The PDK used here is ASAP7 with modified .lib files: the timing, capacitance and power values were changed, while the .lef, .gds and wire RC files are unchanged. All results below are for the modified .lib, and differ from what the original PDK gives.

### src/rtl/seq_det_param.sv
// ----------------------------------------------------------------------------
// seq_det_param
// Parametrised serial pattern detector for a single-bit stream. The pattern
// width is fixed by PAT_W; the pattern value is a run-time input. Detection
// can overlap (window keeps sliding after a match) or not (window is emptied
// after a match). Input bits are qualified by din_vld.
//
// Optional feature (macro SEQ_DET_CNT_EN): a saturating match counter with
// synchronous clear. When the macro is undefined, match_cnt is tied to 0 and
// clr_cnt is ignored.
//
// Parameters
//   PAT_W     pattern length in bits, 2..16
//   CNT_W     match counter width
//
// Ports
//   clk        in   system clock, rising edge
//   rst        in   synchronous reset, active-high
//   din_vld    in   din is sampled only when high
//   din        in   serial data bit
//   pattern    in   [PAT_W-1:0] target; pattern[PAT_W-1] is the first bit
//   mode_ovl   in   1 = overlapping, 0 = non-overlapping detection
//   clr_cnt    in   synchronous clear of match_cnt
//   dout       out  registered one-cycle match pulse
//   match_cnt  out  [CNT_W-1:0] saturating match count
//
// State table
//   state | meaning
//   IDLE  | window empty, fill = 0
//   FILL  | window partly loaded, 0 < fill < PAT_W
//   HUNT  | window full, fill = PAT_W, comparing every valid bit
// ----------------------------------------------------------------------------
module seq_det_param #(
    parameter int PAT_W = 3,
    parameter int CNT_W = 8
) (
    input  logic             clk,
    input  logic             rst,
    input  logic             din_vld,
    input  logic             din,
    input  logic [PAT_W-1:0] pattern,
    input  logic             mode_ovl,
    input  logic             clr_cnt,
    output logic             dout,
    output logic [CNT_W-1:0] match_cnt
);

    localparam int FILL_W = $clog2(PAT_W + 1);
    localparam logic [FILL_W-1:0] FILL_FULL = FILL_W'(PAT_W);
    localparam logic [FILL_W-1:0] FILL_LAST = FILL_W'(PAT_W - 1);

    typedef enum logic [1:0] {
        IDLE = 2'b00,
        FILL = 2'b01,
        HUNT = 2'b10
    } state_t;

    state_t            r_state;
    state_t            w_state_nxt;
    logic [PAT_W-1:0]  r_hist;
    logic [PAT_W-1:0]  w_hist_nxt;
    logic [FILL_W-1:0] r_fill;
    logic [FILL_W-1:0] w_fill_nxt;
    logic              r_dout;
    logic              w_match;
    logic [PAT_W-1:0]  w_window;
    logic              w_unused_hist_msb;

    // Candidate window: the stored history with the incoming bit appended.
    // The oldest stored bit falls off, so the history MSB is never compared.
    assign w_window          = {r_hist[PAT_W-2:0], din};
    assign w_unused_hist_msb = r_hist[PAT_W-1];

    always_comb begin
        w_state_nxt = r_state;
        w_hist_nxt  = r_hist;
        w_fill_nxt  = r_fill;
        w_match     = 1'b0;

        case (r_state)
            IDLE: begin
                if (din_vld) begin
                    w_hist_nxt  = w_window;
                    w_fill_nxt  = FILL_W'(1);
                    w_state_nxt = FILL;
                end
            end

            FILL: begin
                if (din_vld) begin
                    w_hist_nxt = w_window;
                    w_fill_nxt = r_fill + FILL_W'(1);
                    w_match    = (r_fill == FILL_LAST) && (w_window == pattern);
                    if (w_fill_nxt == FILL_FULL) begin
                        w_state_nxt = HUNT;
                    end
                end
            end

            HUNT: begin
                if (din_vld) begin
                    w_hist_nxt = w_window;
                    w_match    = (r_fill == FILL_FULL) && (w_window == pattern);
                end
            end

            default: begin
                // Unused encoding: recover to an empty window.
                w_state_nxt = IDLE;
                w_hist_nxt  = '0;
                w_fill_nxt  = '0;
            end
        endcase

        // Non-overlapping: a match consumes the whole window.
        if (w_match && !mode_ovl) begin
            w_state_nxt = IDLE;
            w_hist_nxt  = '0;
            w_fill_nxt  = '0;
        end
    end

    always_ff @(posedge clk) begin
        if (rst) begin
            r_state <= IDLE;
            r_hist  <= '0;
            r_fill  <= '0;
            r_dout  <= 1'b0;
        end else begin
            r_state <= w_state_nxt;
            r_hist  <= w_hist_nxt;
            r_fill  <= w_fill_nxt;
            r_dout  <= w_match;
        end
    end

    assign dout = r_dout;

`ifdef SEQ_DET_CNT_EN
    logic [CNT_W-1:0] r_cnt;

    // Clear wins over a simultaneous match; count saturates at all-ones.
    always_ff @(posedge clk) begin
        if (rst) begin
            r_cnt <= '0;
        end else if (clr_cnt) begin
            r_cnt <= '0;
        end else if (w_match && (r_cnt != {CNT_W{1'b1}})) begin
            r_cnt <= r_cnt + CNT_W'(1);
        end
    end

    assign match_cnt = r_cnt;
`else
    logic w_unused_clr;

    assign w_unused_clr = clr_cnt;
    assign match_cnt    = '0;
`endif

endmodule

### config.mk
export PLATFORM = asap7
export DESIGN_NAME = seq_det_param
export DESIGN_NICKNAME = d
export VERILOG_FILES = /design/src/rtl/seq_det_param.sv
export SDC_FILE = /design/constraint.sdc
export NUM_CORES = 1
export LEC_CHECK = 0
export BC_NLDM_LIB_FILES = /design/modified/asap7sc7p5t_AO_RVT_FF_nldm_211120.lib /design/modified/asap7sc7p5t_INVBUF_RVT_FF_nldm_220122.lib /design/modified/asap7sc7p5t_OA_RVT_FF_nldm_211120.lib /design/modified/asap7sc7p5t_SIMPLE_RVT_FF_nldm_211120.lib /design/modified/asap7sc7p5t_SEQ_RVT_FF_nldm_220123.lib
export BUFFER_PORTS_ARGS = -buffer_cell BUFx2_ASAP7_75t_R
export CELL_PAD_IN_SITES_DETAIL_PLACEMENT = 1
export CELL_PAD_IN_SITES_GLOBAL_PLACEMENT = 1
export CORE_UTILIZATION = 33
export CORNER = BC
export CTS_BUF_LIST = BUFx8_ASAP7_75t_R
export DETAILED_ROUTE_END_ITERATION = 8
export PLACE_DENSITY = 0.85
export SLEW_MARGIN = 40
export SYNTH_ARGS = -nofsm -noshare
export SYNTH_HDL_FRONTEND = slang
export SYNTH_SLANG_ARGS = --single-unit
### constraint.sdc
# times in ps, capacitances in fF
create_clock -name clk -period 195 [get_ports clk]
set_input_delay 0 -clock clk [delete_from_list [all_inputs] [get_ports clk]]
set_output_delay 0 -clock clk [all_outputs]
set_load 10 [all_outputs]
### asap7_excerpts/config.mk
# From asap7/config.mk (excerpt)
# The design's config.mk overrides what is set with ?=.
export DONT_USE_CELLS          = *x1p*_ASAP7* *xp*_ASAP7*
export DONT_USE_CELLS          += SDF* ICG*
export PLACE_DENSITY ?= 0.60
export MIN_ROUTING_LAYER       ?= M2
export MIN_CLK_ROUTING_LAYER   ?= M4
export MAX_ROUTING_LAYER       ?= M7
### asap7_excerpts/tech.lef
# From asap7/lef/asap7_tech_1x_201209.lef (excerpt)
LAYER M2
  TYPE ROUTING ;
  DIRECTION HORIZONTAL ;
  WIDTH 0.018 ;
  PITCH 0.045 0.036 ;
END M2
LAYER M3
  TYPE ROUTING ;
  DIRECTION VERTICAL ;
  PITCH 0.036 ;
  WIDTH 0.018 ;
END M3
LAYER M4
  TYPE ROUTING ;
  DIRECTION HORIZONTAL ;
  PITCH 0.048 ;
  WIDTH 0.024 ;
END M4
LAYER M5
  TYPE ROUTING ;
  DIRECTION VERTICAL ;
  PITCH 0.048 ;
  WIDTH 0.024 ;
END M5
LAYER M6
  TYPE ROUTING ;
  DIRECTION HORIZONTAL ;
  PITCH 0.064 ;
  WIDTH 0.032 ;
END M6
LAYER M7
  TYPE ROUTING ;
  DIRECTION VERTICAL ;
  PITCH 0.064 ;
  WIDTH 0.032 ;
  TYPE ROUTING ;
  DIRECTION VERTICAL ;
END M7
# From asap7/lef/asap7sc7p5t_28_R_1x_220121a.lef (excerpt)
SITE asap7sc7p5t
  CLASS CORE ;
  SIZE 0.054 BY 0.270 ;
END asap7sc7p5t
### asap7_excerpts/setRC.tcl
# From asap7/setRC.tcl (excerpt)
# kohm/um and fF/um, for estimates until the routed wires are extracted.
set_layer_rc -layer M2 -resistance 4.62311E-02 -capacitance 1.84542E-01
set_layer_rc -layer M3 -resistance 3.63251E-02 -capacitance 1.53955E-01
set_layer_rc -layer M4 -resistance 2.03083E-02 -capacitance 1.89434E-01
set_layer_rc -layer M5 -resistance 1.93005E-02 -capacitance 1.71593E-01
set_layer_rc -layer M6 -resistance 1.18619E-02 -capacitance 1.76146E-01
set_layer_rc -layer M7 -resistance 1.25311E-02 -capacitance 1.47030E-01
set_wire_rc -signal -resistance 3.23151E-02 -capacitance 1.73323E-01
set_wire_rc -clock -resistance 5.13971E-02 -capacitance 1.44549E-01
### asap7_excerpts/modified/cells.lib
/* Modified .lib (not the original ASAP7 values) */
/* Excerpt of the modified library that the flow read. Cells: for some kinds of gate, the type with
   the most total area after synthesis (run 1). It also covers part of the worst setup path after
   layout (run 1). Some of that path's arcs have their delay table, with only the index points near
   the path's slews and loads. Where several tables fit an arc's edges, the slowest sets its delay;
   tables that set no delay on this path are left out. Further tables are examples, with their first
   few index points only. All files have the units and conditions of the first. Other cells,
   attributes and tables are omitted. */
/* /design/modified/asap7sc7p5t_AO_RVT_FF_nldm_211120.lib (modified) */
library (asap7sc7p5t_AO_RVT_FF_nldm_211120) {
  delay_model : table_lookup;
  capacitive_load_unit (1,ff);
  leakage_power_unit : "1pW";
  time_unit : "1ps";
  voltage_unit : "1V";
  nom_voltage : 0.77;
  lu_table_template (delay_template_7x7_x1) {
    variable_1 : input_net_transition;
    variable_2 : total_output_net_capacitance;
  }
  power_lut_template (power_template_7x7_x1) {
    variable_1 : input_transition_time;
    variable_2 : total_output_net_capacitance;
  }
  cell (AO21x1_ASAP7_75t_R) {
    area : 0.08748;
    leakage_power () {
      value : 70.533;
    }
    pin (Y) {
      direction : output;
      function : "(A1 * A2) + (B)";
      internal_power () {
        related_pin : "B";
        when : "(!A1 * !A2)";
        rise_power (power_template_7x7_x1) {
          index_1 ("5, 10, 20");
          index_2 ("0.72, 1.44");
          values ( \
            "0.163178, 0.170854", \
            "0.155342, 0.161659", \
            "0.150755, 0.156481" \
          );
        }
      }
    }
    pin (A1) {
      direction : input;
      capacitance : 0.595208;
    }
    pin (A2) {
      direction : input;
      capacitance : 0.608806;
    }
    pin (B) {
      direction : input;
      capacitance : 0.609084;
    }
  }
  cell (AOI21x1_ASAP7_75t_R) {
    area : 0.11664;
    pin (Y) {
      direction : output;
      function : "(!A1 * !B) + (!A2 * !B)";
      timing () {
        related_pin : "A2";
        timing_sense : negative_unate;
        timing_type : combinational;
        cell_rise (delay_template_7x7_x1) {
          index_1 ("5, 10, 20");
          index_2 ("2.88, 5.76, 11.52");
          values ( \
            "13.1391, 20.4504, 35.0378", \
            "14.3608, 21.6687, 36.3202", \
            "16.7629, 24.143, 38.7732" \
          );
        }
      }
    }
    pin (A1) {
      direction : input;
      capacitance : 1.1902;
    }
    pin (A2) {
      direction : input;
      capacitance : 1.04618;
    }
    pin (B) {
      direction : input;
      capacitance : 1.19196;
    }
  }
}
/* /design/modified/asap7sc7p5t_INVBUF_RVT_FF_nldm_220122.lib (modified) */
library (asap7sc7p5t_INVBUF_RVT_FF_nldm_211120) {
  lu_table_template (delay_template_7x7_x1) {
    variable_1 : input_net_transition;
    variable_2 : total_output_net_capacitance;
  }
  power_lut_template (power_template_7x7_x1) {
    variable_1 : input_transition_time;
    variable_2 : total_output_net_capacitance;
  }
  cell (BUFx2_ASAP7_75t_R) {
    area : 0.0729;
    leakage_power () {
      value : 111.333;
    }
    pin (Y) {
      direction : output;
      function : "A";
      timing () {
        related_pin : "A";
        timing_sense : positive_unate;
        timing_type : combinational;
        cell_rise (delay_template_7x7_x1) {
          index_1 ("5, 10, 20");
          index_2 ("1.44, 2.88");
          values ( \
            "14.6296, 17.2662", \
            "16.3875, 19.0174", \
            "19.5028, 22.1162" \
          );
        }
      }
      internal_power () {
        related_pin : "A";
        rise_power (power_template_7x7_x1) {
          index_1 ("5, 10");
          index_2 ("1.44, 2.88, 5.76");
          values ( \
            "0.236572, 0.247368, 0.258827", \
            "0.229491, 0.238892, 0.2498" \
          );
        }
      }
    }
    pin (A) {
      direction : input;
      capacitance : 0.611665;
    }
  }
  cell (INVx1_ASAP7_75t_R) {
    area : 0.04374;
    leakage_power () {
      value : 27.3976;
    }
    pin (Y) {
      direction : output;
      function : "!A";
      timing () {
        related_pin : "A";
        timing_sense : negative_unate;
        timing_type : combinational;
        cell_fall (delay_template_7x7_x1) {
          index_1 ("20, 40");
          index_2 ("1.44, 2.88, 5.76");
          values ( \
            "10.0586, 14.2153, 21.0367", \
            "12.8865, 18.5074, 26.9774" \
          );
        }
      }
    }
    pin (A) {
      direction : input;
      capacitance : 0.772599;
    }
  }
}
/* /design/modified/asap7sc7p5t_OA_RVT_FF_nldm_211120.lib (modified) */
library (asap7sc7p5t_OA_RVT_FF_nldm_211120) {
  lu_table_template (delay_template_7x7_x1) {
    variable_1 : input_net_transition;
    variable_2 : total_output_net_capacitance;
  }
  cell (OA211x2_ASAP7_75t_R) {
    area : 0.11664;
    leakage_power () {
      value : 129.647;
    }
    pin (Y) {
      direction : output;
      function : "(A1 * B * C) + (A2 * B * C)";
      timing () {
        related_pin : "C";
        timing_sense : positive_unate;
        timing_type : combinational;
        when : "(A1 * A2 * B)";
        cell_fall (delay_template_7x7_x1) {
          index_1 ("10, 20");
          index_2 ("1.44, 2.88, 5.76");
          values ( \
            "40.7123, 44.8554, 51.426", \
            "45.3708, 49.5209, 56.0701" \
          );
        }
      }
      timing () {
        related_pin : "C";
        timing_sense : positive_unate;
        timing_type : combinational;
        when : "(A1 * !A2 * B)";
        cell_rise (delay_template_7x7_x1) {
          index_1 ("20, 40");
          index_2 ("1.44, 2.88");
          values ( \
            "31.6995, 35.7691", \
            "34.6937, 38.8481" \
          );
        }
      }
    }
    pin (A1) {
      direction : input;
      capacitance : 0.654811;
    }
    pin (A2) {
      direction : input;
      capacitance : 0.690207;
    }
    pin (B) {
      direction : input;
      capacitance : 0.528791;
    }
    pin (C) {
      direction : input;
      capacitance : 0.541186;
    }
  }
}
/* /design/modified/asap7sc7p5t_SIMPLE_RVT_FF_nldm_211120.lib (modified) */
library (asap7sc7p5t_SIMPLE_RVT_FF_nldm_250407) {
  lu_table_template (delay_template_7x7) {
    variable_1 : input_net_transition;
    variable_2 : total_output_net_capacitance;
  }
  cell (AND2x2_ASAP7_75t_R) {
    area : 0.08748;
    cell_leakage_power : 142.568;
    leakage_power () {
      value : 142.568;
    }
    pin (Y) {
      direction : output;
      function : "(A * B)";
    }
    pin (A) {
      direction : input;
      capacitance : 0.554216;
    }
    pin (B) {
      direction : input;
      capacitance : 0.565471;
    }
  }
  cell (AND3x1_ASAP7_75t_R) {
    area : 0.08748;
    pin (Y) {
      direction : output;
      function : "(A * B * C)";
      timing () {
        related_pin : "C";
        timing_sense : positive_unate;
        timing_type : combinational;
        cell_fall (delay_template_7x7) {
          index_1 ("5, 10, 20");
          index_2 ("0.72, 1.44");
          values ( \
            "11.7641, 13.7764", \
            "13.4958, 15.5053", \
            "16.4538, 18.4966" \
          );
        }
      }
    }
    pin (A) {
      direction : input;
      capacitance : 0.640256;
    }
    pin (B) {
      direction : input;
      capacitance : 0.600198;
    }
    pin (C) {
      direction : input;
      capacitance : 0.632509;
    }
  }
  cell (NAND2x1_ASAP7_75t_R) {
    area : 0.08748;
    cell_leakage_power : 80.3251;
    leakage_power () {
      value : 80.3251;
    }
    pin (Y) {
      direction : output;
      function : "(!A) + (!B)";
      timing () {
        related_pin : "A";
        timing_sense : negative_unate;
        timing_type : combinational;
        cell_rise (delay_template_7x7) {
          index_1 ("5, 10");
          index_2 ("0.72, 1.44, 2.88");
          values ( \
            "11.6324, 14.6358, 20.474", \
            "14.091, 17.1123, 22.9902" \
          );
        }
      }
    }
    pin (A) {
      direction : input;
      capacitance : 1.21925;
    }
    pin (B) {
      direction : input;
      capacitance : 1.22102;
    }
  }
  cell (NOR2x1_ASAP7_75t_R) {
    area : 0.08748;
    cell_leakage_power : 63.3046;
    leakage_power () {
      value : 63.3046;
    }
    pin (Y) {
      direction : output;
      function : "(!A * !B)";
      timing () {
        related_pin : "A";
        timing_sense : negative_unate;
        timing_type : combinational;
        cell_rise (delay_template_7x7) {
          index_1 ("5, 10");
          index_2 ("0.72, 1.44, 2.88");
          values ( \
            "9.54156, 12.1981, 17.3939", \
            "11.2554, 13.9967, 19.2186" \
          );
        }
      }
    }
    pin (A) {
      direction : input;
      capacitance : 1.25286;
    }
    pin (B) {
      direction : input;
      capacitance : 1.26982;
    }
  }
  cell (OR3x1_ASAP7_75t_R) {
    area : 0.08748;
    cell_leakage_power : 99.0171;
    leakage_power () {
      value : 99.0171;
    }
    pin (Y) {
      direction : output;
      function : "(A) + (B) + (C)";
      timing () {
        related_pin : "A";
        timing_sense : positive_unate;
        timing_type : combinational;
        cell_rise (delay_template_7x7) {
          index_1 ("5, 10");
          index_2 ("0.72, 1.44, 2.88");
          values ( \
            "9.28654, 11.2215, 14.8482", \
            "10.5947, 12.5321, 16.1658" \
          );
        }
      }
    }
    pin (A) {
      direction : input;
      capacitance : 0.699454;
    }
    pin (B) {
      direction : input;
      capacitance : 0.65611;
    }
    pin (C) {
      direction : input;
      capacitance : 0.691507;
    }
  }
  cell (TIELOx1_ASAP7_75t_R) {
    area : 0.04374;
    cell_leakage_power : 1.86036;
    leakage_power () {
      value : 1.86036;
    }
    pin (L) {
      direction : output;
      function : "0";
    }
  }
}
/* /design/modified/asap7sc7p5t_SEQ_RVT_FF_nldm_220123.lib (modified) */
library (asap7sc7p5t_SEQ_RVT_FF_nldm_220123) {
  lu_table_template (delay_template_7x7) {
    variable_1 : input_net_transition;
    variable_2 : total_output_net_capacitance;
  }
  power_lut_template (passive_power_template_7x1) {
    variable_1 : input_transition_time;
  }
  cell (DFFHQNx1_ASAP7_75t_R) {
    area : 0.2916;
    leakage_power () {
      value : 126.586;
    }
    pin (QN) {
      direction : output;
      function : "IQN";
      timing () {
        related_pin : "CLK";
        timing_sense : non_unate;
        timing_type : rising_edge;
        cell_rise (delay_template_7x7) {
          index_1 ("5, 10");
          index_2 ("1.44, 2.88");
          values ( \
            "51.9207, 59.5461", \
            "54.067, 61.7011" \
          );
        }
      }
    }
    pin (CLK) {
      direction : input;
      capacitance : 0.589871;
      internal_power () {
        when : "(!D * !QN)";
        fall_power (passive_power_template_7x1) {
          index_1 ("5, 10");
          values ( \
            "1.2044, 1.19468" \
          );
        }
      }
    }
    pin (D) {
      direction : input;
      capacitance : 0.702125;
    }
    ff (IQN,IQNN) {
      clocked_on : "CLK";
      next_state : "!D";
    }
  }
}
# results with the modified .lib
## Cells and area after synthesis (run 1), for the excerpt's cell types

Cells by type:

| library cell | number | area (um2) |
|---|---|---|
| DFFHQNx1 | 7 | 2.041 |
| BUFx2 | 8 | 0.583 |
| AO21x1 | 6 | 0.525 |
| INVx1 | 12 | 0.525 |
| AND2x2 | 4 | 0.350 |
| AND3x1 | 4 | 0.350 |
| OA211x2 | 3 | 0.350 |
| AOI21x1 | 2 | 0.233 |
| NOR2x1 | 2 | 0.175 |
| OR3x1 | 2 | 0.175 |
| NAND2x1 | 1 | 0.087 |
| TIELOx1 | 1 | 0.044 |
| other types (7) | 8 | 1.021 |
| all cells | 60 | 6.459 |

## Cell delays on the worst setup path of the routed design (run 1)

Extracted parasitics: loads include the wires, and delays are computed at the effective capacitance, not at the whole load.

| start of the path | value |
|---|---|
| path kind | reg-to-reg |
| clock arrival at the launching flip-flop | 36.4 ps |

Arcs:

| library cell | timing arc | edge in and out | wire delay to the input (ps) | input transition (ps) | fanout | load capacitance (fF) | cell delay (ps) |
|---|---|---|---|---|---|---|---|
| DFFHQNx1 | CLK->QN | rise->rise | 0.0 | 9.0 | 2 | 1.80 | 55.5 |
| INVx1 | A->Y | rise->fall | 0.1 | 27.5 | 2 | 1.48 | 11.2 |
| OA211x2 | C->Y | fall->fall | 0.1 | 13.7 | 2 | 1.50 | 42.6 |
| AND3x1 | C->Y | fall->fall | 0.2 | 16.0 | 1 | 1.22 | 16.6 |
| AOI21x1 | A2->Y | fall->rise | 0.1 | 9.0 | 6 | 4.56 | 18.2 |
| OA211x2 | C->Y | rise->rise | 0.3 | 31.9 | 1 | 0.77 | 31.6 |

| at the end point | value |
|---|---|
| arrival time | 213.0 ps |
| required time | 218.9 ps |
| setup slack | 5.9 ps |

# results with the modified .lib
==> results of run 1 <==
-- kinds of logic after synthesis --
logic type	count (synthesis)	synth area share
buffers and inverters	21	0.1941
and+or+nand+nor	15	0.2099
other	1	0.006772
DFF	7	0.3160
AOI/OAI and AO/OA	16	0.2731
-- cell type report --
class	count	area, um^2
fill	149	9.900
clock buffer	3	0.5249
tap	32	0.9331
tie	8	0.3499
sequential	7	2.056
timing repair buffer	18	1.443
clock inverter	1	0.04374
inverter	12	0.5249
multi-input combinational	31	3.120
-- how the worst min path moves through the flow --
stage                     startpoint    endpoint  slack (ps)  cells past startpoint
after global placement           rst  r_state[0]          27                      3
after floorplan                  rst  r_state[0]           7                      2
final                            rst  r_state[0]           1                      4
after detailed placement         rst  r_state[0]          27                      3
after CTS                        rst  r_state[0]           1                      4
after global routing             rst  r_state[0]           3                      4
-- what timing repair did --
item,4_1_cts,5_1_grt
hold buffers,1,0
setup buffers,0,1
endpoints found under the hold margin,5,0
endpoints found under the setup margin,0,2
-- registers in the layout, summed over array words and instances (netlist names) --
register	cells
dout	1
r_fill	2
r_hist	2
r_state	2
-- tightest hold or removal path: stages --
cell and delay (ps):
BUFx2 12, BUFx2 15, AOI21x1 11, AND3x1 14
-- power by group --
part           switching [mW]  total (mW)  internal (mW)
Sequential            0.00181      0.0959         0.0941
Combinational          0.0241      0.0420         0.0179
Clock                  0.0259       0.100         0.0744
Total                  0.0518       0.238          0.186
-- layer usage --
layer | vias up | global-route usage | part of all wire
M4 | 13 | 0.01919 | 0.057
M2 | 285 | 0.09140 | 0.40
M5 | 0 | 0.03106 | 0.064
M6 | 0 | 0 | 0
M1 | 223 | - | -
M7 | - | 0 | 0
M3 | 34 | 0.09105 | 0.48
-- cells in the final DEF, fill, tap and decap left out --
cell / synthesis / final
INVx1: 12 / 13
BUFx2: 8 / 9
BUFx3: 0 / 9
TIELOx1: 1 / 8
AO21x1: 6 / 6
DFFHQNx1: 7 / 6
AND3x1: 4 / 4
AND2x2: 4 / 4
OA211x2: 3 / 3
BUFx8: 0 / 3
OR3x1: 2 / 2
AOI21x1: 2 / 2
OA21x2: 2 / 2
NOR2x1: 2 / 2
AO222x2: 1 / 1
OA22x2: 1 / 1
OR4x1: 1 / 1
AND4x2: 1 / 1
AO22x1: 1 / 1
NAND2x1: 1 / 1
DFFHQNx2: 0 / 1
-- metrics by stage --
| stage | utilization | hold slack (ps) | total power, mW | cell area, um^2 |
|---|---|---|---|---|
| final | 0.4761 | 1.331 | 0.2383 | 8.996 |
| after global routing | 0.4761 | 3.494 | 0.2436 | 8.996 |
| after CTS | 0.4715 | 1.180 | 0.2385 | 8.908 |
| after detailed placement | 0.4375 | 27.03 | 0.1390 | 8.267 |
| after global placement | 0.4375 | 26.53 | 0.1386 | 8.267 |
| after floorplan | - | 7.323 | 0.1345 | 6.780 |
==> report_table.html, run 1 <==
<table>
<tr><th>Metric</th><th>Value</th></tr>
<tr><th colspan="2">Status</th></tr>
<tr><td>Status</td><td>complete, no violations</td></tr>
<tr><th colspan="2">Timing</th></tr>
<tr><td>Count of final hold-check violations</td><td>0</td></tr>
<tr><td>PnR worst setup slack</td><td>5.904 ps</td></tr>
<tr><td>Worst Clk Skew</td><td>0.8135 ps</td></tr>
<tr><td>Normalized max-slew margin</td><td>0.8768</td></tr>
<tr><td>Count of pins over their slew limit</td><td>0</td></tr>
<tr><td>Final critical path time including I/O delays and setup</td><td>189.1 ps</td></tr>
<tr><td>Final worst path period share</td><td>0.9697</td></tr>
<tr><td>Fmax</td><td>5288 MHz</td></tr>
<tr><td>Count of endpoints failing setup in the final report</td><td>0</td></tr>
<tr><td>Setup TNS after final layout</td><td>0 ps</td></tr>
<tr><td>Transition time at the pin with the least slew margin</td><td>39.42 ps</td></tr>
<tr><th colspan="2">Route</th></tr>
<tr><td>Remaining number of nets flagged by the antenna check after routing</td><td>0</td></tr>
<tr><td>WL per Instance</td><td>1.259 um</td></tr>
<tr><td>Violation count after the first detailed-route iteration</td><td>2</td></tr>
<tr><td>Via count</td><td>555</td></tr>
<tr><td>Routed length on M2</td><td>56 um</td></tr>
<tr><td>First-pass detailed-route iteration total</td><td>2</td></tr>
<tr><td>DRC violation count after routing</td><td>0</td></tr>
<tr><td>Vias per cell</td><td>4.955</td></tr>
<tr><td>M4 wire length</td><td>8 um</td></tr>
<tr><td>Total length of routed M3 wires</td><td>67 um</td></tr>
<tr><td>Final Routed Wirelength</td><td>141 um</td></tr>
<tr><th colspan="2">Placement</th></tr>
<tr><td>Worst setup slack after placement</td><td>-0.4240 ps</td></tr>
<tr><td>Number of buffers inserted by port buffering</td><td>8</td></tr>
<tr><td>Detail Placement HPWL</td><td>111.7 um</td></tr>
<tr><td>Routability Congestion</td><td>0.4631</td></tr>
<tr><td>Placed instance count</td><td>106</td></tr>
<tr><th colspan="2">Worst setup path</th></tr>
<tr><td>Cell with the biggest individual delay on the critical path</td><td>DFFHQNx1</td></tr>
<tr><td>Series of cell instances along the critical path</td><td>INVx1 -&gt; OA211x2 -&gt; AND3x1 -&gt; AOI21x1 -&gt; OA211x2</td></tr>
<tr><td>Kind of end point of the critical path</td><td>flop</td></tr>
<tr><td>Critical path destination</td><td>r_hist[0]</td></tr>
<tr><td>Source of the worst register-to-register timing path</td><td>r_fill[1]</td></tr>
<tr><td>Dominant delay contributor by cell family on the critical path</td><td>compound AO/OA/AOI/OAI gates</td></tr>
<tr><td>CP Depth</td><td>5</td></tr>
<tr><td>CP Launch Type</td><td>flop</td></tr>
<tr><td>Path depth of the worst reg2reg path</td><td>5</td></tr>
<tr><td>Critical path class</td><td>flop to flop</td></tr>
<tr><td>Reg2reg end</td><td>r_hist[0]</td></tr>
<tr><td>Most used cell, CP</td><td>OA211x2</td></tr>
<tr><td>Crit path required time</td><td>219 ps</td></tr>
<tr><td>Worst stage delay on the critical path</td><td>56 ps</td></tr>
<tr><td>Top fanout value on the critical path</td><td>6</td></tr>
<tr><td>Worst setup startpoint</td><td>r_fill[1]</td></tr>
<tr><td>Arrival time at the worst endpoint</td><td>213 ps</td></tr>
<tr><td>Buffers and inverters on the worst path</td><td>1</td></tr>
<tr><td>Worst R2R Setup Slack</td><td>6 ps</td></tr>
<tr><th colspan="2">Power and ir drop</th></tr>
<tr><td>IR Drop Worst-Case VDD</td><td>5.160 mV</td></tr>
<tr><td>Power density over the cells</td><td>26490 mW/mm^2</td></tr>
<tr><td>Leakage Power</td><td>6.220 nW</td></tr>
<tr><th colspan="2">Synthesis</th></tr>
<tr><td>Sequential element share of the synthesized area</td><td>0.3160</td></tr>
<tr><td>Yosys warning count</td><td>1</td></tr>
<tr><td>Number of instances in the synthesized netlist</td><td>60</td></tr>
<tr><td>Most frequent cells after synthesis</td><td>12 x INVx1, 8 x BUFx2, 7 x DFFHQNx1, 6 x AO21x1</td></tr>
<tr><td>Leading register cell type out of synthesis</td><td>DFFHQNx1</td></tr>
<tr><td>Fraction of registers with async set/reset</td><td>0</td></tr>
<tr><td>Distinct cells, synth</td><td>19</td></tr>
<tr><td>Most frequently used cell type in the post-synthesis netlist</td><td>INVx1</td></tr>
<tr><td>Top post-synthesis cells by area</td><td>DFFHQNx1 32%, BUFx2 9.0%, AO21x1 8.1%</td></tr>
<tr><td>Post-synth top area share</td><td>0.3160</td></tr>
<tr><td>Average cell area after synthesis</td><td>0.1077 um^2</td></tr>
<tr><td>Total standard cell area after synthesis</td><td>6.459 um^2</td></tr>
<tr><td>Area leader, netlist</td><td>DFFHQNx1</td></tr>
<tr><td>Yosys reg bits</td><td>7</td></tr>
<tr><th colspan="2">Flow run</th></tr>
<tr><td>Count of max-cap constraint violations</td><td>0</td></tr>
<tr><th colspan="2">Floorplanning</th></tr>
<tr><td>Count of standard-cell rows</td><td>16</td></tr>
<tr><td>Number of ports placed on the die boundary</td><td>18</td></tr>
<tr><td>Core Box Area</td><td>18.90 um^2</td></tr>
<tr><td>Die X-Extent</td><td>6.424 um</td></tr>
<tr><td>Chip Height</td><td>6.424 um</td></tr>
<tr><td>Die ar.</td><td>41.27 um^2</td></tr>
<tr><td>Initial core utilization</td><td>0.3418</td></tr>
<tr><th colspan="2">Clock network</th></tr>
<tr><td>Number of buffers between clock root and the deepest sink</td><td>2</td></tr>
<tr><td>Number of gates resized after cts</td><td>0</td></tr>
<tr><td>Clock root buffer</td><td>BUFx8</td></tr>
<tr><td>Number of clock sinks seen by CTS</td><td>7</td></tr>
<tr><td>CTS tree</td><td>built</td></tr>
<tr><td>Total number of H-tree levels</td><td>1</td></tr>
<tr><td>Clock transition at the registers of the reported paths</td><td>9 ps</td></tr>
<tr><td>Number of clock buffers inserted by TritonCTS</td><td>3</td></tr>
<tr><td>Worst-Skew Late Latency</td><td>36 ps</td></tr>
<tr><th colspan="2">Layout</th></tr>
<tr><td>Number of nets in the final layout</td><td>90</td></tr>
<tr><td>Fraction of layout cells with a size suffix above 1</td><td>0.4250</td></tr>
<tr><td>Layout overhead on the synthesized area</td><td>39.28%</td></tr>
<tr><td>Number of standard cells in the layout, taps in and fillers out</td><td>112</td></tr>
<tr><td>Antenna Cells</td><td>0</td></tr>
<tr><th colspan="2">GRT</th></tr>
<tr><td>Pin count of the biggest net entering global routing</td><td>9</td></tr>
<tr><td>Number of global-route vias before repair</td><td>587</td></tr>
<tr><td>Global-route total usage across every layer</td><td>0.04727</td></tr>
<tr><td>Wire length of the first global-routing pass</td><td>240 um</td></tr>
<tr><td>Remaining global-route overflow</td><td>0</td></tr>
<tr><th colspan="2">Worst hold path</th></tr>
<tr><td>Type of the most critical hold path</td><td>primary input to flop</td></tr>
</table>
(Power assumes the default switching activity.)
==> inputs of run 2 (changes only) <==
Settings changed: HOLD_SLACK_MARGIN set to 12.0.
# results with the modified .lib
==> run 2 against run 1 <==
Against the previous run:
- fmax rose by 1.5%
- critical endpoint unchanged
- die area did not move
- cell count rose by 2.7%
- power rose by 0.57%
- sequential power barely moved
- utilization rose by 1.1 points
- critical path type unchanged
- clock skew barely moved
- critical path depth did not move
==> report_table.html, run 2 (synthesis gave the netlist of run 1 again) <==
<table>
<tr><th>Metric</th><th>Value</th></tr>
<tr><th colspan="2">Status</th></tr>
<tr><td>Status</td><td>complete, no violations (unchanged)</td></tr>
<tr><th colspan="2">Power and ir drop</th></tr>
<tr><td>Internal power summed over all cells</td><td>187.5 uW (was 186.4 uW)</td></tr>
<tr><td>Combinational cell fraction of total power</td><td>0.181 (was 0.176)</td></tr>
<tr><td>Leakage Power</td><td>6.275 nW (was 6.220 nW)</td></tr>
<tr><td>IR Drop Worst-Case VDD</td><td>5.101 mV (was 5.160 mV)</td></tr>
<tr><td>Clock share of power</td><td>0.419 (was 0.421)</td></tr>
<tr><td>Switching Fraction</td><td>0.2174 (was 0.2176)</td></tr>
<tr><td>Switch Pwr</td><td>52.09 uW (was 51.85 uW)</td></tr>
<tr><td>Power density over the cells</td><td>26050 mW/mm^2 (was 26490 mW/mm^2)</td></tr>
<tr><td>Sequential power share</td><td>0.400 (was 0.402)</td></tr>
<tr><th colspan="2">Layout</th></tr>
<tr><td>Leading cell types in the layout, fill and taps excluded</td><td>13 x INVx1, 13 x BUFx2, 8 x TIELOx1, 8 x BUFx3 (was 13 x INVx1, 9 x BUFx2, 9 x BUFx3, 8 x TIELOx1)</td></tr>
<tr><td>Biggest regs</td><td>r_fill (2), r_hist (2), r_state (2) (unchanged)</td></tr>
<tr><td>Non-Filler Cell Area, Final</td><td>9.200 um^2 (was 8.996 um^2)</td></tr>
<tr><td>Fraction of layout cells with a size suffix above 1</td><td>0.4458 (was 0.4250)</td></tr>
<tr><td>Layout overhead on the synthesized area</td><td>42.44% (was 39.28%)</td></tr>
<tr><td>Number of nets in the final layout</td><td>93 (was 90)</td></tr>
<tr><td>Antenna Cells</td><td>0 (unchanged)</td></tr>
<tr><th colspan="2">Worst setup path</th></tr>
<tr><td>Top fanout value on the critical path</td><td>6 (unchanged)</td></tr>
<tr><td>Worst R2R Setup Slack</td><td>9 ps (was 6 ps)</td></tr>
<tr><td>Path depth of the worst reg2reg path</td><td>5 (unchanged)</td></tr>
<tr><td>Crit path required time</td><td>227 ps (was 219 ps)</td></tr>
<tr><td>Arrival time at the worst endpoint</td><td>218 ps (was 213 ps)</td></tr>
<tr><td>Reg2reg end</td><td>r_hist[0] (unchanged)</td></tr>
<tr><td>Critical path class</td><td>flop to flop (unchanged)</td></tr>
<tr><td>CP Launch Type</td><td>flop (unchanged)</td></tr>
<tr><td>Source of the worst register-to-register timing path</td><td>r_fill[1] (unchanged)</td></tr>
<tr><td>Kind of end point of the critical path</td><td>flop (unchanged)</td></tr>
<tr><th colspan="2">Timing</th></tr>
<tr><td>Unrepaired setup endpoints after global routing</td><td>no</td></tr>
<tr><td>Count of final hold-check violations</td><td>0 (unchanged)</td></tr>
<tr><td>Worst Clk Skew</td><td>0.7740 ps (was 0.8135 ps)</td></tr>
<tr><td>Count of endpoints failing setup in the final report</td><td>0 (unchanged)</td></tr>
<tr><td>Fmax</td><td>5365 MHz (was 5288 MHz)</td></tr>
<tr><td>Transition time at the pin with the least slew margin</td><td>39.42 ps (unchanged)</td></tr>
<tr><td>Final worst path period share</td><td>0.9558 (was 0.9697)</td></tr>
<tr><td>Final critical path time including I/O delays and setup</td><td>186.4 ps (was 189.1 ps)</td></tr>
<tr><td>Normalized max-slew margin</td><td>0.8768 (unchanged)</td></tr>
<tr><td>PnR worst setup slack</td><td>8.614 ps (was 5.904 ps)</td></tr>
<tr><td>Count of pins over their slew limit</td><td>0 (unchanged)</td></tr>
<tr><th colspan="2">GRT</th></tr>
<tr><td>Wire length of the first global-routing pass</td><td>249 um (was 240 um)</td></tr>
<tr><td>Pin count of the biggest net entering global routing</td><td>9 (unchanged)</td></tr>
<tr><td>Remaining global-route overflow</td><td>0 (unchanged)</td></tr>
<tr><td>Number of global-route vias before repair</td><td>606 (was 587)</td></tr>
<tr><td>Global-route total usage across every layer</td><td>0.04833 (was 0.04727)</td></tr>
<tr><th colspan="2">Clock network</th></tr>
<tr><td>Number of clock sinks seen by CTS</td><td>7 (unchanged)</td></tr>
<tr><td>Number of buffers between clock root and the deepest sink</td><td>2 (unchanged)</td></tr>
<tr><td>Number of gates resized after cts</td><td>0 (unchanged)</td></tr>
<tr><td>Clock root buffer</td><td>BUFx8 (unchanged)</td></tr>
<tr><td>Post-CTS Setup Repair Bufs</td><td>0 (unchanged)</td></tr>
<tr><td>Worst-Skew Late Latency</td><td>36 ps (about the same)</td></tr>
<tr><td>CTS tree</td><td>built (unchanged)</td></tr>
<tr><td>Number of clock buffers inserted by TritonCTS</td><td>3 (unchanged)</td></tr>
<tr><td>Clock transition at the registers of the reported paths</td><td>9 ps (about the same)</td></tr>
<tr><td>Total number of H-tree levels</td><td>1 (unchanged)</td></tr>
<tr><th colspan="2">Placement</th></tr>
<tr><td>Total cell area at the placement stage</td><td>8.267 um^2 (unchanged)</td></tr>
<tr><td>Number of buffers inserted by port buffering</td><td>8 (unchanged)</td></tr>
<tr><td>Worst setup slack after placement</td><td>-0.4240 ps (unchanged)</td></tr>
<tr><td>Routability Congestion</td><td>0.4631 (unchanged)</td></tr>
<tr><td>Detail Placement HPWL</td><td>111.7 um (unchanged)</td></tr>
<tr><th colspan="2">Flow run</th></tr>
<tr><td>Count of max-cap constraint violations</td><td>0 (unchanged)</td></tr>
<tr><th colspan="2">Route</th></tr>
<tr><td>DRC violation count after routing</td><td>0 (unchanged)</td></tr>
<tr><td>Final Routed Wirelength</td><td>140 um (was 141 um)</td></tr>
<tr><td>WL per Instance</td><td>1.217 um (was 1.259 um)</td></tr>
<tr><td>Violation count after the first detailed-route iteration</td><td>3 (was 2)</td></tr>
<tr><td>First-pass detailed-route iteration total</td><td>2 (unchanged)</td></tr>
<tr><td>Vias per cell</td><td>4.835 (was 4.955)</td></tr>
<tr><td>Via count</td><td>556 (was 555)</td></tr>
<tr><td>Remaining number of nets flagged by the antenna check after routing</td><td>0 (unchanged)</td></tr>
<tr><th colspan="2">Worst hold path</th></tr>
<tr><td>Worst hold path endpoint</td><td>r_state[0] (unchanged)</td></tr>
<tr><td>Worst hold stages</td><td>5 (was 4)</td></tr>
<tr><td>Type of the most critical hold path</td><td>primary input to flop (unchanged)</td></tr>
<tr><td>Start point of the worst min-delay path</td><td>mode_ovl (was rst)</td></tr>
<tr><th colspan="2">Floorplanning</th></tr>
<tr><td>Die X-Extent</td><td>6.424 um (unchanged)</td></tr>
<tr><td>Core Box Area</td><td>18.90 um^2 (unchanged)</td></tr>
<tr><td>Count of standard-cell rows</td><td>16 (unchanged)</td></tr>
<tr><td>Number of ports placed on the die boundary</td><td>18 (unchanged)</td></tr>
<tr><td>Initial core utilization</td><td>0.3418 (unchanged)</td></tr>
<tr><td>Chip Height</td><td>6.424 um (unchanged)</td></tr>
<tr><td>Die ar.</td><td>41.27 um^2 (unchanged)</td></tr>
</table>
## run 2: worst max-delay path, stage by stage, from the launching register on
cell and delay, ps:
DFFHQNx1 53, INVx1 13, OA211x2 31, AND3x1 21, AOI21x1 16, OA211x2 46
## run 2: area by class of cell
cell class	count	area [um^2]
repair buffers	21	1.648
clock buffers	3	0.5249
tie cells	8	0.3499
clock inverters	1	0.04374
flip-flops and latches	7	2.056
multi-input cells	31	3.120
well taps	32	0.9331
inverters	12	0.5249
fillers	155	9.696
## run 2: power by group through the flow
stage	clock network [mW]	logic (mW)	registers [mW]
2_1_floorplan	0	0.0360	0.0985
3_3_place_gp	0	0.0407	0.0979
3_5_place_dp	0	0.0410	0.0981
4_1_cts	0.101	0.0434	0.0959
5_1_grt	0.104	0.0451	0.0960
6_report	0.100	0.0434	0.0959
## run 2: timing repair
action,CTS,global route
hold endpoints to repair,7,0
hold buffers,5,0
setup endpoints to repair,0,2
## run 2: through the flow
| step | setup TNS, ps | cells | total power, mW | utilization | hold WS (ps) |
|---|---|---|---|---|---|
| global route | 0 | 115 | 0.2453 | 0.4869 | 14.80 |
| floorplan | 0 | 67 | 0.1345 | - | 7.323 |
| finish | 0 | 115 | 0.2396 | 0.4869 | 12.00 |
| CTS | 0 | 115 | 0.2403 | 0.4869 | 12.33 |
| global placement | 0 | 106 | 0.1386 | 0.4375 | 26.53 |
| detailed placement | -0.8415 | 106 | 0.1390 | 0.4375 | 27.03 |
## run 2: how the worst max path moves through the flow
stage | start | endpoint | slack [ps] | cells after the start
floorplan | r_state[0] | r_hist[0] | 0.4 | 5
global placement | r_fill[1] | r_hist[0] | 1 | 5
detailed placement | r_fill[1] | r_hist[1] | -0.4 | 5
CTS | r_fill[1] | r_hist[0] | 3 | 5
global route | r_fill[1] | r_hist[0] | 0.7 | 5
finish | r_fill[1] | r_hist[0] | 9 | 5
## run 2: per-layer routing
metal | vias up | track usage | share of wire | wire length [um]
M7 | - | 0 | 0 | 0
M6 | 0 | 0 | 0 | 0
M5 | 0 | 0.03106 | 0.057 | 8
M4 | 13 | 0.01818 | 0.057 | 8
M3 | 35 | 0.09491 | 0.49 | 68
M2 | 279 | 0.09321 | 0.39 | 55
M1 | 229 | - | - | -
==> inputs of run 3 (changes only) <==
Settings changed: PLACE_DENSITY 0.85 to 0.75.
# results with the modified .lib
==> run 3 against run 2 <==
Against the previous run:
- power increased by 0.42%
- global-route usage decreased by 0.72 points
- combinational power is 2% higher
- fmax down 1.9%
- via count down 0.90%
- first-iteration DRC count rose to 6.0 times the previous value
- design area increased by 1.3%
- hold slack improved by 0.29 ps
- sequential power barely moved
- critical path type unchanged
- largest power group unchanged
- highest routed layer unchanged
==> report_table.html, run 3 (synthesis gave the netlist of run 1 again) <==
<table>
<tr><th>Metric</th><th>Value</th></tr>
<tr><th colspan="2">Timing</th></tr>
<tr><td>Fmax</td><td>5264 MHz (was 5365 MHz)</td></tr>
<tr><td>Count of pins over their slew limit</td><td>0 (unchanged)</td></tr>
<tr><td>Count of endpoints failing setup in the final report</td><td>0 (unchanged)</td></tr>
<tr><td>Hold Slack</td><td>12.28 ps (was 12.00 ps)</td></tr>
<tr><td>Count of final hold-check violations</td><td>0 (unchanged)</td></tr>
<tr><td>Transition time at the pin with the least slew margin</td><td>39.40 ps (was 39.42 ps)</td></tr>
<tr><td>Normalized max-slew margin</td><td>0.8769 (was 0.8768)</td></tr>
<tr><td>Unrepaired setup endpoints after global routing</td><td>no (unchanged)</td></tr>
<tr><td>PnR worst setup slack</td><td>5.045 ps (was 8.614 ps)</td></tr>
<tr><td>Final critical path time including I/O delays and setup</td><td>190.0 ps (was 186.4 ps)</td></tr>
<tr><td>Final worst path period share</td><td>0.9741 (was 0.9558)</td></tr>
<tr><td>Worst Clk Skew</td><td>0.7406 ps (was 0.7740 ps)</td></tr>
<tr><th colspan="2">Route</th></tr>
<tr><td>Total length of routed M3 wires</td><td>64 um (was 68 um)</td></tr>
<tr><td>Routed length on M2</td><td>53 um (was 55 um)</td></tr>
<tr><td>Vias per cell</td><td>4.750 (was 4.835)</td></tr>
<tr><td>First-pass detailed-route iteration total</td><td>2 (unchanged)</td></tr>
<tr><td>DRC violation count after routing</td><td>0 (unchanged)</td></tr>
<tr><td>WL per Instance</td><td>1.155 um (was 1.217 um)</td></tr>
<tr><td>M4 wire length</td><td>5 um (was 8 um)</td></tr>
<tr><td>Remaining number of nets flagged by the antenna check after routing</td><td>0 (unchanged)</td></tr>
<tr><td>Via count</td><td>551 (was 556)</td></tr>
<tr><td>Violation count after the first detailed-route iteration</td><td>18 (was 3)</td></tr>
<tr><td>Final Routed Wirelength</td><td>134 um (was 140 um)</td></tr>
<tr><th colspan="2">Worst setup path</th></tr>
<tr><td>Series of cell instances along the critical path</td><td>INVx1 -&gt; OA211x2 -&gt; AND3x1 -&gt; AOI21x1 -&gt; BUFx3 -&gt; AND2x2 (was INVx1 -&gt; OA211x2 -&gt; AND3x1 -&gt; AOI21x1 -&gt; OA211x2)</td></tr>
<tr><td>Worst stage delay on the critical path</td><td>54 ps (was 53 ps)</td></tr>
<tr><td>Cell with the biggest individual delay on the critical path</td><td>DFFHQNx1 (unchanged)</td></tr>
<tr><td>Critical path class</td><td>flop to flop (unchanged)</td></tr>
<tr><td>Buffers and inverters on the worst path</td><td>2 (was 1)</td></tr>
<tr><td>CP Launch Type</td><td>flop (unchanged)</td></tr>
<tr><td>Kind of end point of the critical path</td><td>flop (unchanged)</td></tr>
<tr><td>Top fanout value on the critical path</td><td>6 (unchanged)</td></tr>
<tr><td>Dominant delay contributor by cell family on the critical path</td><td>compound AO/OA/AOI/OAI gates (unchanged)</td></tr>
<tr><td>Arrival time at the worst endpoint</td><td>215 ps (was 218 ps)</td></tr>
<tr><td>Crit path required time</td><td>220 ps (was 227 ps)</td></tr>
<tr><th colspan="2">Layout</th></tr>
<tr><td>Non-Filler Cell Area, Final</td><td>9.317 um^2 (was 9.200 um^2)</td></tr>
<tr><td>Antenna Cells</td><td>0 (unchanged)</td></tr>
<tr><td>Layout overhead on the synthesized area</td><td>44.24% (was 42.44%)</td></tr>
<tr><td>Most common cell after layout, fill and taps aside</td><td>INVx1</td></tr>
<tr><td>Leading cell types in the layout, fill and taps excluded</td><td>13 x INVx1, 11 x BUFx2, 11 x BUFx3, 8 x TIELOx1 (was 13 x INVx1, 13 x BUFx2, 8 x TIELOx1, 8 x BUFx3)</td></tr>
<tr><td>Biggest regs</td><td>r_fill (2), r_hist (2), r_state (2) (unchanged)</td></tr>
<tr><td>Number of nets in the final layout</td><td>94 (was 93)</td></tr>
<tr><td>Fraction of layout cells with a size suffix above 1</td><td>0.4524 (was 0.4458)</td></tr>
<tr><th colspan="2">Placement</th></tr>
<tr><td>Detail Placement HPWL</td><td>104.3 um (was 111.7 um)</td></tr>
<tr><td>Worst setup slack after placement</td><td>-0.6254 ps (was -0.4240 ps)</td></tr>
<tr><td>Total cell area at the placement stage</td><td>8.354 um^2 (was 8.267 um^2)</td></tr>
<tr><td>Routability Congestion</td><td>0.4673 (was 0.4631)</td></tr>
<tr><td>Number of buffers inserted by port buffering</td><td>8 (unchanged)</td></tr>
<tr><th colspan="2">Clock network</th></tr>
<tr><td>Number of gates resized after cts</td><td>0 (unchanged)</td></tr>
<tr><td>Clock transition at the registers of the reported paths</td><td>9 ps (about the same)</td></tr>
<tr><td>Number of clock sinks seen by CTS</td><td>7 (unchanged)</td></tr>
<tr><td>Clock root buffer</td><td>BUFx8 (unchanged)</td></tr>
<tr><td>CTS tree</td><td>built (unchanged)</td></tr>
<tr><td>Worst-Skew Late Latency</td><td>36 ps (about the same)</td></tr>
<tr><td>Number of buffers between clock root and the deepest sink</td><td>2 (unchanged)</td></tr>
<tr><td>Total number of H-tree levels</td><td>1 (unchanged)</td></tr>
<tr><td>Number of clock buffers inserted by TritonCTS</td><td>3 (unchanged)</td></tr>
<tr><th colspan="2">Floorplanning</th></tr>
<tr><td>Initial core utilization</td><td>0.3418 (unchanged)</td></tr>
<tr><td>Die ar.</td><td>41.27 um^2 (unchanged)</td></tr>
<tr><td>Count of standard-cell rows</td><td>16 (unchanged)</td></tr>
<tr><td>Core Box Area</td><td>18.90 um^2 (unchanged)</td></tr>
<tr><td>Chip Height</td><td>6.424 um (unchanged)</td></tr>
<tr><td>Die X-Extent</td><td>6.424 um (unchanged)</td></tr>
<tr><td>Number of ports placed on the die boundary</td><td>18 (unchanged)</td></tr>
<tr><th colspan="2">Worst hold path</th></tr>
<tr><td>Type of the most critical hold path</td><td>primary input to flop (unchanged)</td></tr>
<tr><th colspan="2">Power and ir drop</th></tr>
<tr><td>Total power draw</td><td>240.6 uW (was 239.6 uW)</td></tr>
<tr><td>Power density over the cells</td><td>25830 mW/mm^2 (was 26050 mW/mm^2)</td></tr>
<tr><td>IR Drop Worst-Case VDD</td><td>5.462 mV (was 5.101 mV)</td></tr>
<tr><td>Leakage Power</td><td>6.422 nW (was 6.275 nW)</td></tr>
<tr><th colspan="2">GRT</th></tr>
<tr><td>Wire length of the first global-routing pass</td><td>212 um (was 249 um)</td></tr>
<tr><td>Number of global-route vias before repair</td><td>560 (was 606)</td></tr>
<tr><td>Pin count of the biggest net entering global routing</td><td>9 (unchanged)</td></tr>
<tr><td>Global-route total usage across every layer</td><td>0.04109 (was 0.04833)</td></tr>
<tr><td>Remaining global-route overflow</td><td>0 (unchanged)</td></tr>
<tr><th colspan="2">Flow run</th></tr>
<tr><td>Count of max-cap constraint violations</td><td>0 (unchanged)</td></tr>
<tr><th colspan="2">Status</th></tr>
<tr><td>Status</td><td>complete, no violations (unchanged)</td></tr>
</table>
## run 3: changes by cell type in the layout (fill, tap and decap cells not counted)
cell / change
BUFx2: -2
BUFx3: +3
## run 3: metal layers
metal,vias to the layer above,share of wire,global-route usage
M1,231,-,-
M2,279,0.40,0.07776
M3,27,0.48,0.07793
M4,14,0.037,0.01616
M5,0,0.075,0.03106
M6,0,0,0
M7,-,0,0
## run 3: cell type report
class                   instances  area (um^2)
inverters                      12       0.5249
clock buffers                   3       0.5249
fillers                       160        9.579
tie cells                       8       0.3499
repair buffers                 22        1.764
clock inverters                 1      0.04374
multi-input cells              31        3.120
well taps                      32       0.9331
flip-flops and latches          7        2.056
## run 3: path summary, 6_finish.rpt
kind | slack, ps | from | endpoint | depth (start not counted)
setup reg to reg | 5 | r_fill[1] | r_fill[0] | 6
setup / recovery | 5 | r_fill[1] | r_fill[0] | 6
hold reg to reg | 77 | r_state[1] | r_fill[1] | 2
hold / removal | 12 | mode_ovl | r_state[0] | 5
## run 3: per-stage QoR
step | TNS (ps) | std cells | utilization
2_1_floorplan | 0 | 67 | -
3_3_place_gp | 0 | 107 | 0.4421
3_5_place_dp | -1.128 | 107 | 0.4421
4_1_cts | 0 | 114 | 0.4838
5_1_grt | 0 | 116 | 0.4931
6_report | 0 | 116 | 0.4931
## run 3: power by group
part | total [mW] | switching, mW | internal, mW
sequential | 0.0960 | 0.00198 | 0.0941
combinational | 0.0444 | 0.0246 | 0.0198
clock | 0.100 | 0.0258 | 0.0744
total | 0.241 | 0.0523 | 0.188
## run 3: worst min-delay path: stages
cell and delay, ps:
BUFx2 12, INVx1 5, AND3x1 17, AOI21x1 14, AND3x1 14
## run 3: repair_timing
item                                   4_1_cts  5_1_grt
setup endpoints to repair                    0        2
setup buffers                                0        2
hold buffers                                 3        0
endpoints found under the hold margin        5        0
